## src/rtl/acc_result_reader.sv

```systemverilog
// rtl/acc_result_reader.sv - Streams an accumulator readout through a credit-limited skid FIFO
//
// Optional feature macro: ACC_READER_CHECKSUM_EN (running checksum of transferred words).
//
// Ports:
//   clk, resetn            clock (rising edge), synchronous active-low reset
//   acc_done               accumulator finished (pulse or level); starts a readout from IDLE
//   rd_en, rd_addr         accumulator read strobe and address (0..COUNT-1)
//   rd_data                accumulator read data, valid READ_LAT cycles after rd_en
//   m_valid, m_ready,
//   m_data, m_last         output stream; m_last marks the word from address COUNT-1
//   busy                   readout in progress (RUN or FIN)
//   done                   one-cycle pulse after the final word is accepted
//   checksum,
//   checksum_valid         sum of transferred words, valid from FIN until the next start

module acc_result_reader #(
    parameter int DATA_W   = 32,
    parameter int ADDR_W   = 11,
    parameter int COUNT    = 2048,
    parameter int READ_LAT = 1
) (
    input  logic              clk,
    input  logic              resetn,
    input  logic              acc_done,
    output logic              rd_en,
    output logic [ADDR_W-1:0] rd_addr,
    input  logic [DATA_W-1:0] rd_data,
    output logic              m_valid,
    input  logic              m_ready,
    output logic [DATA_W-1:0] m_data,
    output logic              m_last,
    output logic              busy,
    output logic              done,
    output logic [DATA_W-1:0] checksum,
    output logic              checksum_valid
);

    // Enough slots to absorb every read that can be in flight when the sink stalls.
    localparam int DEPTH = READ_LAT + 2;
    localparam int PTR_W = $clog2(DEPTH);
    localparam int CNT_W = $clog2(DEPTH + 1);

    typedef enum logic [1:0] {IDLE, RUN, FIN} state_t;

    state_t              state, state_nxt;
    logic [ADDR_W-1:0]   addr_cnt;
    logic [ADDR_W-1:0]   out_cnt;
    logic                all_issued;
    logic [READ_LAT-1:0] pipe;
    logic [CNT_W-1:0]    inflight;
    logic [CNT_W-1:0]    fifo_cnt;
    logic [DATA_W-1:0]   mem [DEPTH];
    logic [PTR_W-1:0]    wr_ptr, rd_ptr;

    logic ret_valid, fifo_empty, issue, xfer, push, pop, start, finish;

    function automatic logic [PTR_W-1:0] ptr_inc(input logic [PTR_W-1:0] p);
        return (p == PTR_W'(DEPTH - 1)) ? '0 : p + 1'b1;
    endfunction

    assign ret_valid  = pipe[READ_LAT-1];
    assign fifo_empty = (fifo_cnt == '0);
    // Credit check: every outstanding read must have a guaranteed FIFO slot.
    assign issue      = (state == RUN) && !all_issued &&
                        (({1'b0, inflight} + {1'b0, fifo_cnt}) < (CNT_W + 1)'(DEPTH));
    assign xfer       = m_valid && m_ready;
    // Returning data bypasses the FIFO when it is empty and the sink takes it at once.
    assign push       = ret_valid && !(fifo_empty && m_ready);
    assign pop        = !fifo_empty && m_ready;
    assign start      = (state == IDLE) && acc_done;
    assign finish     = (state == RUN) && xfer && m_last;

    // State register
    always_ff @(posedge clk) begin
        if (!resetn) state <= IDLE;
        else         state <= state_nxt;
    end

    // Next-state logic
    always_comb begin
        state_nxt = state;
        case (state)
            IDLE:    if (acc_done) state_nxt = RUN;
            RUN:     if (finish)   state_nxt = FIN;
            FIN:     state_nxt = IDLE;
            default: state_nxt = IDLE;
        endcase
    end

    // Output logic
    always_comb begin
        rd_en   = issue;
        rd_addr = addr_cnt;
        busy    = (state != IDLE);
        done    = (state == FIN);
        m_valid = !fifo_empty || ret_valid;
        m_data  = !fifo_empty ? mem[rd_ptr] : (ret_valid ? rd_data : '0);
        m_last  = m_valid && (out_cnt == ADDR_W'(COUNT - 1));
    end

    // Address / transfer counters and read-return tracking
    always_ff @(posedge clk) begin
        if (!resetn) begin
            addr_cnt   <= '0;
            out_cnt    <= '0;
            all_issued <= 1'b0;
            pipe       <= '0;
            inflight   <= '0;
        end else begin
            if (start) begin
                addr_cnt   <= '0;
                out_cnt    <= '0;
                all_issued <= 1'b0;
            end else begin
                if (issue) begin
                    if (addr_cnt == ADDR_W'(COUNT - 1)) all_issued <= 1'b1;
                    else                                addr_cnt   <= addr_cnt + 1'b1;
                end
                if (xfer && !m_last) out_cnt <= out_cnt + 1'b1;
            end
            pipe[0] <= issue;
            for (int i = 1; i < READ_LAT; i++) pipe[i] <= pipe[i-1];
            inflight <= inflight + CNT_W'(issue) - CNT_W'(ret_valid);
        end
    end

    // Skid FIFO
    always_ff @(posedge clk) begin
        if (!resetn) begin
            wr_ptr   <= '0;
            rd_ptr   <= '0;
            fifo_cnt <= '0;
        end else begin
            if (push) begin
                mem[wr_ptr] <= rd_data;
                wr_ptr      <= ptr_inc(wr_ptr);
            end
            if (pop) rd_ptr <= ptr_inc(rd_ptr);
            fifo_cnt <= fifo_cnt + CNT_W'(push) - CNT_W'(pop);
        end
    end

`ifdef ACC_READER_CHECKSUM_EN
    logic [DATA_W-1:0] sum_q;
    logic              sum_valid_q;

    always_ff @(posedge clk) begin
        if (!resetn) begin
            sum_q       <= '0;
            sum_valid_q <= 1'b0;
        end else if (start) begin
            sum_q       <= '0;
            sum_valid_q <= 1'b0;
        end else begin
            if (xfer)   sum_q       <= sum_q + m_data;
            if (finish) sum_valid_q <= 1'b1;
        end
    end

    assign checksum       = sum_q;
    assign checksum_valid = sum_valid_q;
`else
    assign checksum       = '0;
    assign checksum_valid = 1'b0;
`endif

endmodule

```

## config.mk

```make
export PLATFORM = asap7
export DESIGN_NAME = acc_result_reader
export DESIGN_NICKNAME = d
export VERILOG_FILES = /design/src/rtl/acc_result_reader.sv
export SDC_FILE = /design/constraint.sdc
export NUM_CORES = 1
export LEC_CHECK = 0
export BUFFER_PORTS_ARGS = -buffer_cell BUFx2_ASAP7_75t_R
export CORE_MARGIN = 1
export CORE_UTILIZATION = 47
export CORNER = TC
export DETAILED_ROUTE_END_ITERATION = 8
export PLACE_DENSITY = 0.8
export SYNTH_ARGS = -nofsm -noshare
export SYNTH_HDL_FRONTEND = slang
export SYNTH_SLANG_ARGS = --single-unit
```

## constraint.sdc

```tcl
# times in ps, capacitances in fF
create_clock -name clk -period 630 [get_ports clk]
set_clock_uncertainty 10 [all_clocks]
set_input_delay 31.5 -clock clk [delete_from_list [all_inputs] [get_ports clk]]
set_output_delay 31.5 -clock clk [all_outputs]
set_load 1 [all_outputs]
```

Word-level counts from Yosys, hierarchy flattened
Memories as Yosys holds them, arrays and structs flattened. A register that Yosys moved wholly into a read port is not among the register bits. Index checks and enable logic that the tools add are counted.

Input bits: 36. Memories kept: 1. Output and inout bits: 81. Word-level logic and storage cells: 65. Register bits after elaboration: 34. Memory bits (writable): 96.

Memories: mem (words 3, width 32, read ports 1, clocked after Yosys merged registers in 1, write ports 1, line 53) `logic [DATA_W-1:0] mem [DEPTH];`.

Magnitude comparators: 1. Mux-type cells: 12. Add/subtract/negate cells: 9. Bitwise operators: 2. Eq/ne operators: 8. Reduce and logical (&&, ||, !) cells: 23.

Operators with widths (number): 32-bit two-way mux (2); 11-bit by 1-bit adder with 11-bit output (second input constant) (2); 11-bit equality test (second input constant) (2); 2-bit two-way mux (6); 1-bit logical AND (11); 2-bit equality test (second input constant) (3); 2-bit AND reduction (3); 2-bit by 1-bit adder with 2-bit output (2); 2-bit by 1-bit adder with 2-bit output (second input constant) (2); 1-bit zero test (4); 2-bit zero test (2); 2-bit inequality test (second input constant) (2); 2-bit case mux with 2 select lines (1); 2-bit by 1-bit subtractor with 2-bit output (2); 2-bit by 2-bit adder with 3-bit output (1); 3-bit by 2-bit < comparator with 1-bit output (second input constant) (1); 1-bit two-way mux (3); 2-bit by 1-bit equality test with 1-bit output (second input constant) (1); 1-bit NOT (2); 2-bit nonzero test (1); 2-bit OR reduction (1); 1-bit logical OR (1).

Longest topological paths before layout
Gate-level depths: netlist of run 1.

Depth after elaboration: 8. Depth in mapped cells: 7. Depth with buffers taken out: 5.

Least setup slack after synthesis of run 1
OpenSTA, ideal clock, no wires.

Path kind: register to register. Start: reg addr_cnt[1] (netlist: rd_addr[1]). End: reg addr_cnt[9] (netlist: rd_addr[9]). Setup time: 6.8 ps. Data required time: 613.2 ps. Clock period less this slack: 263.5 ps. Stages on the path, launching flop included: 6. Path slack: 366.5 ps. Path buffers: 1. Data arrival time: 246.7 ps. Path through: DFFHQNx1 -> OR4x1 -> BUFx6f -> OR3x1 -> OR4x1 -> OA211x2.

Cells in the longest elaborated chain, start to end: 3. Elaborated cells on any way between the ends: 4. Those cells by class: add/sub (1); eq/ne (1); bitwise (1); reduce/logical (1).

RTL lines: from (decl) (line 47) `logic [ADDR_W-1:0] addr_cnt;`; from (signal assigned) (line 118) `else addr_cnt <= addr_cnt + 1'b1;`; parallel branches: the longest is 3 deep, another holds 11-bit by 1-bit adder with 11-bit output.

Several ways; the timed one is not identified. A chain may end at the register's enable or synchronous reset.

==> metrics.yaml, run 1 <==
register_area_um2: 38.5
multi_input_area_um2: 51.0
cts_tree: "built"
synth.top_cell.area_share_pct: 38.4
ys_ff_latch: 132
clock_power_share_pct: 35.2
vias: 7290
htreeDepth: 4
die_height_um: 16.6
p_sw_share_pct: 26.4
drtPass1Iterations: 3
run_status: "completed"
path_clk_slew_ps: 16
start_util_pct: 48.2
fp.dieW_um: 16.6
pwr-share-seq_pct: 43.0
numPortBuffers: 83
drt-vias-per-instance: 6.61
p_comb_share_pct: 21.8
syn_inst: 818
ctsRootBufferMaster: "BUFx4"
netlist_area_um2: 100
tns_ps: 0
first_iter_violations: 210
rsz0062_at_grt: "false"
drtAntennaViolNets: 0
hpwlAfterDp_um: 1150
ys_top_cells_by_area: "DFFHQNx1, OA21x2, NAND2x1"
setup_violations: 0
grt_usage_pct: 8.03
end_kind: "primary output"
critical_path_class: "flip-flop to primary output"
cts_buffers: 17
n_antenna_cell: 0
grt_max_degree: 65
grt_pass1_wl_um: 3000
clock.fmax_mhz: 2210
ctsLongestPathBuffers: 2
leakagePower_nw: 105
rows: 53
dp_cells: 960
irDropWorstVdd_uv: 2390
ios: 117
gp_congestion: 0.520
wirelength_um: 1840
stdcell_count: 1103
drv_cap: 0
fin_crit_ps: 452
postCtsSetupRepairBufs: 0
ys_warn_count: 1
wl_per_cell_um: 1.66
power_density_nw_per_um2: 6470
critPathArrivalTime_ps: 410
max_slew_margin_pct: 24.9
p_switching_w: 0.000200
p_int_w: 0.000559
cts_sinks: 132
grt_pass1_vias: 6701
syn_area_per_cell_um2: 0.123
dieArea_um2: 276
grt_remaining_overflow: 0
fin_nets: 1020
insertion_delay_ps: 84
core_area_um2: 208
yosysSeqAreaShare_pct: 38.4
yosysUniqueCellTypes: 31
slew_violations: 0
fillers: 1086
drive_gt1_share_pct: 40.6
syn2layout_area_growth_pct: 17.2
worst_pin_slew_ps: 240
worstSetupStartpointType: "flip-flop"
finalHoldViolations: 0
required_ps: 589
power_w: 0.000760
synth_area_leader_cell: "DFFHQNx1"
remaining_drc_errors: 0
worst-path-max-fanout: 38
min_path_type: "input pin to flip-flop"
period_share_pct: 71.7
kinds of logic after synthesis:
family / synth area share, %
compound gates: 24.2
xor+xnor: 0.480
other cells: 0.0436
simple gates: 26.3
buf+inv: 10.6
flops: 38.4
synthesized netlist by cell type (all sizes together):
master	n
OR3	14
OA21	137
NAND2	138
INV	66
OR4	12
OA211	6
AO31	4
OAI21	7
AND5	6
AO21	75
NOR3	4
OR5	5
AND4	10
AOI22	1
BUF	88
XNOR2	2
OR2	6
AOI21	6
DFFHQN	132
AND2	8
TIELO	1
AND3	43
AOI211	1
NOR2	44
XOR2	1
AOI221	1
path summary, 6_finish.rpt:
| check | start | end | slack [ps] | depth (start not counted) |
|---|---|---|---|---|
| setup / recovery | flip-flop | m_data[20] | 178 | 6 |
| hold / removal | rd_data[4] | mem[1][4] | 2 | 4 |
| setup reg to reg | fifo_cnt[1] | mem[1][27] | 229 | 6 |
| hold reg to reg | out_cnt[8] | out_cnt[8] | 47 | 1 |
per-stage QoR:
stage	instance area (µm²)	setup slack (ps)	hold slack (ps)	util [%]
2_1_floorplan	102	367	32.3	-
4_1_cts	117	183	0.0119	56.1
5_1_grt	117	166	0.135	56.5
3_3_place_gp	104	251	46.7	50.0
3_5_place_dp	104	248	47.2	50.0
6_report	117	178	1.69	56.5
timing repair:
item	CTS	global route
hold buffers	100	11
endpoints found under the hold margin	111	22
gates resized for setup	0	0
critical path: stages (launching register included):
cell,delay (ps)
DFFHQNx2,125
BUFx3,77
NAND2x1,21
OA21x2,24
AO21x1,19
AO21x1,22
BUFx2,21
cell type report:
type | instances | share of cell area (%)
repair buffers | 203 | 12.8
well taps | 106 | 2.63
inverters | 66 | 2.48
tie cells | 33 | 1.23
clock buffers | 22 | 3.79
clock inverters | 10 | 0.881
flip-flops and latches | 132 | 32.8
multi-input cells | 531 | 43.4
power by group through the flow:
stage	registers [W]	logic [W]	clock network (W)
final	0.000327	0.000166	0.000267
after detailed placement	0.000334	0.000151	0
after floorplan	0.000330	0.000138	0
after CTS	0.000327	0.000165	0.000269
after global placement	0.000334	0.000150	0
after global routing	0.000329	0.000174	0.000276
flip-flops by register name, summed over array words and instances (netlist names), named ones only:
register / flops
state: 2
rd_addr: 11
out_cnt: 11
mem: 96
all_issued: 1
pipe: 1
wr_ptr: 2
fifo_cnt: 2
inflight: 2
rd_ptr: 2
layer usage:
metal,wire length [µm],GRT usage [%]
M3,868,15.6
M4,145,2.59
M6,0,0
M5,58,2.32
M7,0,0
M2,763,18.6
layout by cell type, fill, tap and decap left out, types with 2 or more instances in the layout:
cell and instances:
NOR3x1 4, OR3x1 14, BUFx10 18, INVx3 3, DFFHQNx1 130, AND2x2 8, AO31x2 4, OR2x2 6
AND3x1 43, BUFx4f 2, OR4x1 11, AO21x1 74, NAND2x1 138, INVx6 7, AND5x1 6, TIELOx1 33
NOR2x1 44, OR5x1 5, AOI21x1 6, DFFHQNx2 2, XNOR2x2 2, OA21x2 137, OAI21x1 7, BUFx2 194
BUFx3 8, INVx1 64, AND4x1 10, OA211x2 6, INVx2 2
(Power assumes the default switching activity.)
==> run 2, diff against run 1 <==
PLACE_DENSITY = 0.83   (was 0.8)
clock period = 410 ps   (was 630 ps; I/O delays follow)
==> metrics.yaml, run 2 (same netlist as run 1, synthesis figures left out) <==
n_antenna_cell: 0  # unchanged
clock_power_share_pct: 36.2  # was 35.2%
ios: 117  # unchanged
grt_pass1_vias: 6938  # was 6,701
tns_ps: 0  # unchanged
leakagePower_nw: 109  # was 105 nW
stdcell_count: 1132  # was 1,103
grt_max_degree: 47  # was 65
drtPass1Iterations: 3  # unchanged
dp_cells: 965  # was 960
drive_gt1_share_pct: 42.3  # was 40.6%
remaining_drc_errors: 0  # unchanged
p_int_w: 0.000914  # was 0.000559 W
max_slew_margin_pct: 57.4  # was 24.9%
postCtsHoldBufs: 136  # was 100
hpwlAfterDp_um: 1150  # about the same
ctsLongestPathBuffers: 2  # unchanged
rsz0062_at_grt: "false"  # unchanged
p_sw_share_pct: 24.2  # was 26.4%
finalHoldViolations: 0  # unchanged
hold_depth: 4  # unchanged
slew_violations: 0  # unchanged
start_util_pct: 48.2  # unchanged
worst-path-max-fanout: 14  # was 38
grt_remaining_overflow: 0  # unchanged
rr_worst_depth: 6  # unchanged
fp.dieW_um: 16.6  # unchanged
numPortBuffers: 83  # unchanged
clock.fmax_mhz: 2660
worst_pin_slew_ps: 136  # was 240 ps
path_clk_slew_ps: 14  # was 16 ps
fin_nets: 1050  # was 1,020
top_register: "mem"  # unchanged
grt_pass1_wl_um: 3100  # was 3000 µm
final_common_cell: "BUFx2"  # unchanged
postCtsSetupRepairBufs: 0  # unchanged
die_height_um: 16.6  # unchanged
p_switching_w: 0.000291  # was 0.000200 W
critical_path_class: "flip-flop to primary output"  # unchanged
run_status: "completed"  # unchanged
cts_sinks: 132  # unchanged
largest_reg_flops: 96  # unchanged
period_share_pct: 91.7
core_area_um2: 208  # unchanged
fin_crit_ps: 376
vias: 7473  # was 7,290
hold_ws_ps: 4.06  # was 1.69 ps
first_iter_violations: 156  # was 210
wl_per_cell_um: 1.66  # about the same
min_path_type: "input pin to flip-flop"  # unchanged
power_density_nw_per_um2: 10000  # was 6470 nW/µm²
rows: 53  # unchanged
wirelength_um: 1880  # was 1840 µm
critical_path.cell_chain: "NOR2x1 -> OR4x2 -> INVx2 -> BUFx2"  # was BUFx3 -> NAND2x1 -> OA21x2 -> AO21x1 -> AO21x1 -> BUFx2
required_ps: 380  # was 589 ps
drtAntennaViolNets: 0  # unchanged
end_kind: "primary output"  # unchanged
pwr-share-seq_pct: 41.7  # was 43.0%
p_comb_share_pct: 22.2  # was 21.8%
m4WireLength_um: 147  # was 145 µm
dieArea_um2: 276  # unchanged
cp_slowest_cell: "DFFHQNx1"  # was DFFHQNx2
routed-wl-m3_um: 895  # was 868 µm
setup_violations: 0  # unchanged
wl_m2_um: 782  # was 763 µm
insertion_delay_ps: 83  # was 84 ps
irDropWorstVdd_uv: 3700  # was 2390 µV
cts-resized-gates: 0  # unchanged
critPathArrivalTime_ps: 346  # was 410 ps
worstSetupStartpointType: "flip-flop"  # unchanged
final_cell_mix: "BUFx2, NAND2x1, OA21x2"  # unchanged
grt_usage_pct: 8.34  # was 8.03%
critical_path.max_stage_delay_ps: 91  # was 125 ps
gp_congestion: 0.519  # was 0.520
drt-vias-per-instance: 6.60  # was 6.61
drv_cap: 0  # unchanged
cts_buffers: 17  # unchanged
ctsRootBufferMaster: "BUFx4"  # unchanged
syn2layout_area_growth_pct: 20.0  # was 17.2%
htreeDepth: 4  # unchanged
cts_tree: "built"  # unchanged
## run 2: cell count changes in the layout (fill, tap and decap cells not counted), moves of 2 or more
| cell | delta |
|---|---|
| BUFx2 | +28 |
| BUFx6f | +3 |
| BUFx10 | +3 |
| INVx6 | -7 |
| BUFx3 | +2 |
## run 2: area by class of cell
cell class / count / area [µm²]
clock buffers: 28 / 5.60
clock inverters: 3 / 0.248
fillers: 1012 / 87.6
inverters: 66 / 2.92
multi-input cells: 531 / 51.0
flip-flops and latches: 132 / 38.5
well taps: 106 / 3.09
tie cells: 33 / 1.44
repair buffers: 233 / 17.4
## run 2: power by group through the flow
stage / clock network [W] / registers (W) / logic (W)
floorplan: 0 / 0.000507 / 0.000212
global placement: 0 / 0.000512 / 0.000232
detailed placement: 0 / 0.000513 / 0.000233
CTS: 0.000439 / 0.000502 / 0.000266
global route: 0.000452 / 0.000505 / 0.000280
finish: 0.000436 / 0.000502 / 0.000267
## run 2: critical path, delay by kind of cell, from the launching register on
| family | cells | cell delay (ps) |
|---|---|---|
| buffers and inverters | 2 | 71 |
| DFF | 1 | 91 |
| and+or+nand+nor | 2 | 98 |
## run 2: metrics by stage
step / cell area, µm² / setup slack, ps / total power (W) / utilization [%]
floorplan: 102 / 147 / 0.000720 / -
global placement: 105 / 92.5 / 0.000744 / 50.3
detailed placement: 105 / 87.3 / 0.000746 / 50.3
CTS: 120 / 33.8 / 0.00121 / 57.9
global route: 120 / 19.8 / 0.00124 / 57.9
finish: 120 / 33.8 / 0.00121 / 57.9
## run 2: metal layers
| metal | global-route usage [%] | part of all wire (%) | up-vias |
|---|---|---|---|
| M6 | 0 | 0 | 0 |
| M2 | 19.5 | 42 | 3988 |
| M4 | 2.48 | 7.8 | 77 |
| M5 | 2.53 | 3.1 | 0 |
| M1 | - | - | 3058 |
| M3 | 16.2 | 48 | 350 |
| M7 | 0 | 0 | - |
## run 2: final timing paths
| check | from | slack [ps] | to |
|---|---|---|---|
| setup / recovery | fifo_cnt[1] | 34 | rd_en |
| hold / removal | m_ready | 4 | flip-flop |
| setup reg to reg | fifo_cnt[0] | 80 | mem[2][14] |
| hold reg to reg | out_cnt[8] | 48 | out_cnt[8] |
==> run 3, diff against run 2 <==
PLACE_DENSITY = 0.72   (was 0.83)
==> metrics.yaml, run 3 (same netlist as run 1, synthesis figures left out) <==
run_status: "completed"  # unchanged
min_path_type: "input pin to flip-flop"  # unchanged
ctsLongestPathBuffers: 2  # unchanged
remaining_drc_errors: 0  # unchanged
top_register: "mem"  # unchanged
final_cell_mix: "BUFx2, NAND2x1, OA21x2"  # unchanged
numPortBuffers: 83  # unchanged
grt_max_degree: 65  # was 47
grt_pass1_wl_um: 3050  # was 3100 µm
hpwlAfterDp_um: 1090  # was 1150 µm
path_buf_inv: 2  # unchanged
grt_pass1_vias: 6899  # was 6,938
start_util_pct: 48.2  # unchanged
gp_congestion: 0.527  # was 0.519
dp_cells: 961  # was 965
cts_buffers: 17  # unchanged
critPathArrivalTime_ps: 348  # was 346 ps
postCtsSetupRepairBufs: 0  # unchanged
power_density_nw_per_um2: 10100  # was 10,000 nW/µm²
irDropWorstVdd_uv: 3180  # was 3700 µV
setup_ws_ps: 31.6  # was 33.8 ps
syn2layout_area_growth_pct: 20.0  # about the same
stdcell_count: 1130  # was 1,132
largest_reg_flops: 96  # unchanged
cp_slowest_cell: "DFFHQNx1"  # unchanged
hold_ws_ps: 5.43  # was 4.06 ps
final_common_cell: "BUFx2"  # unchanged
critical_path.max_stage_delay_ps: 93  # was 91 ps
top_usage_layer: "M2"  # unchanged
path_clk_slew_ps: 16  # was 14 ps
dieArea_um2: 276  # unchanged
cts_sinks: 132  # unchanged
leakagePower_nw: 108  # was 109 nW
ios: 117  # unchanged
max_slew_margin_pct: 55.8  # was 57.4%
routed-wl-m3_um: 852  # was 895 µm
critical_path_class: "flip-flop to primary output"  # unchanged
ctsRootBufferMaster: "BUFx4"  # unchanged
n_antenna_cell: 0  # unchanged
fin_crit_ps: 378  # was 376 ps
drv_cap: 0  # unchanged
m4WireLength_um: 122  # was 147 µm
tns_ps: 0  # unchanged
place_ws_ps: 88.2  # was 87.3 ps
cpLargestDelayFamily: "simple AND/OR/NAND/NOR gates"  # unchanged
fin_nets: 1047  # was 1,050
use_m4_pct: 2.29  # was 2.48%
fp.dieW_um: 16.6  # unchanged
htreeDepth: 4  # unchanged
drive_gt1_share_pct: 42.2  # was 42.3%
finalHoldViolations: 0  # unchanged
drtAntennaViolNets: 0  # unchanged
required_ps: 380  # about the same
drtPass1Iterations: 4  # was 3
drt-vias-per-instance: 6.42  # was 6.60
grtUsagem3_pct: 15.9  # was 16.2%
period_share_pct: 92.3  # was 91.7%
cts_tree: "built"  # unchanged
first_iter_violations: 103  # was 156
slew_violations: 0  # unchanged
clock.fmax_mhz: 2640  # was 2660 MHz
grt_remaining_overflow: 0  # unchanged
wl_m2_um: 786  # was 782 µm
insertion_delay_ps: 83  # about the same
wl_per_cell_um: 1.62  # was 1.66 µm
vias: 7254  # was 7,473
die_height_um: 16.6  # unchanged
worst_pin_slew_ps: 141  # was 136 ps
wirelength_um: 1830  # was 1880 µm
setup_violations: 0  # unchanged
rsz0062_at_grt: "false"  # unchanged
critical_path.cell_chain: "NOR2x1 -> OR4x2 -> INVx2 -> BUFx2"  # unchanged
m2_usage_pct: 19.1  # was 19.5%
worstSetupStartpointType: "flip-flop"  # unchanged
core_area_um2: 208  # unchanged
end_kind: "primary output"  # unchanged
rows: 53  # unchanged
worst-path-max-fanout: 14  # unchanged
grt_usage_pct: 8.21  # was 8.34%
post-route-util_pct: 57.9  # about the same
run 3: changes by cell type in the layout (fill, tap and decap cells not counted), sizes merged:
cell / previous run / this run
BUF: 261 / 253
CKINVDC: 0 / 1
INV: 69 / 74
run 3: path summary, 6_finish.rpt:
kind | end | slack (ps) | start | depth (start not counted)
hold reg to reg | out_cnt[8] | 48 | out_cnt[8] | 1
setup reg to reg | mem[1][29] | 86 | fifo_cnt[1] | 6
hold / removal | mem[0][26] | 5 | rd_data[26] | 5
setup / recovery | rd_en | 32 | fifo_cnt[1] | 4
run 3: routing by layer:
metal | vias up | part of all wire, %
M7 | - | 0
M6 | 0 | 0
M5 | 0 | 3.8
M4 | 82 | 6.7
M3 | 295 | 47
M2 | 3824 | 43
M1 | 3053 | -
run 3: worst register-to-register path: cells and delay by family, from the launching register on:
family	cells	stage delay (ps)
compound gates	2	64
buf+inv	2	72
flops	1	89
simple gates	2	77
run 3: repair_timing:
item                       in CTS  in global routing
resized for setup               0                  0
hold endpoints to repair      115                  0
setup endpoints to repair       0                  0
hold buffers                  137                  0
run 3: layout make-up:
| cell class | count | area [µm²] |
|---|---|---|
| clock inverters | 9 | 1.11 |
| inverters | 66 | 2.92 |
| repair buffers | 230 | 17.1 |
| fillers | 1155 | 87.6 |
| flip-flops and latches | 132 | 38.5 |
| tie cells | 33 | 1.44 |
| well taps | 106 | 3.09 |
| multi-input cells | 531 | 51.0 |
| clock buffers | 23 | 5.12 |
run 3: power by group:
part	internal, W	switching, W
sequential	0.000459	0.0000408
combinational	0.000170	0.0000960
clock	0.000275	0.000172
total	0.000903	0.000308
run 3: through the flow:
| stage | power (W) | instance area, µm² |
|---|---|---|
| 6_report | 0.00121 | 120 |
| 5_1_grt | 0.00125 | 120 |
| 4_1_cts | 0.00122 | 120 |
| 3_5_place_dp | 0.000744 | 104 |
| 3_3_place_gp | 0.000744 | 104 |
| 2_1_floorplan | 0.000720 | 102 |
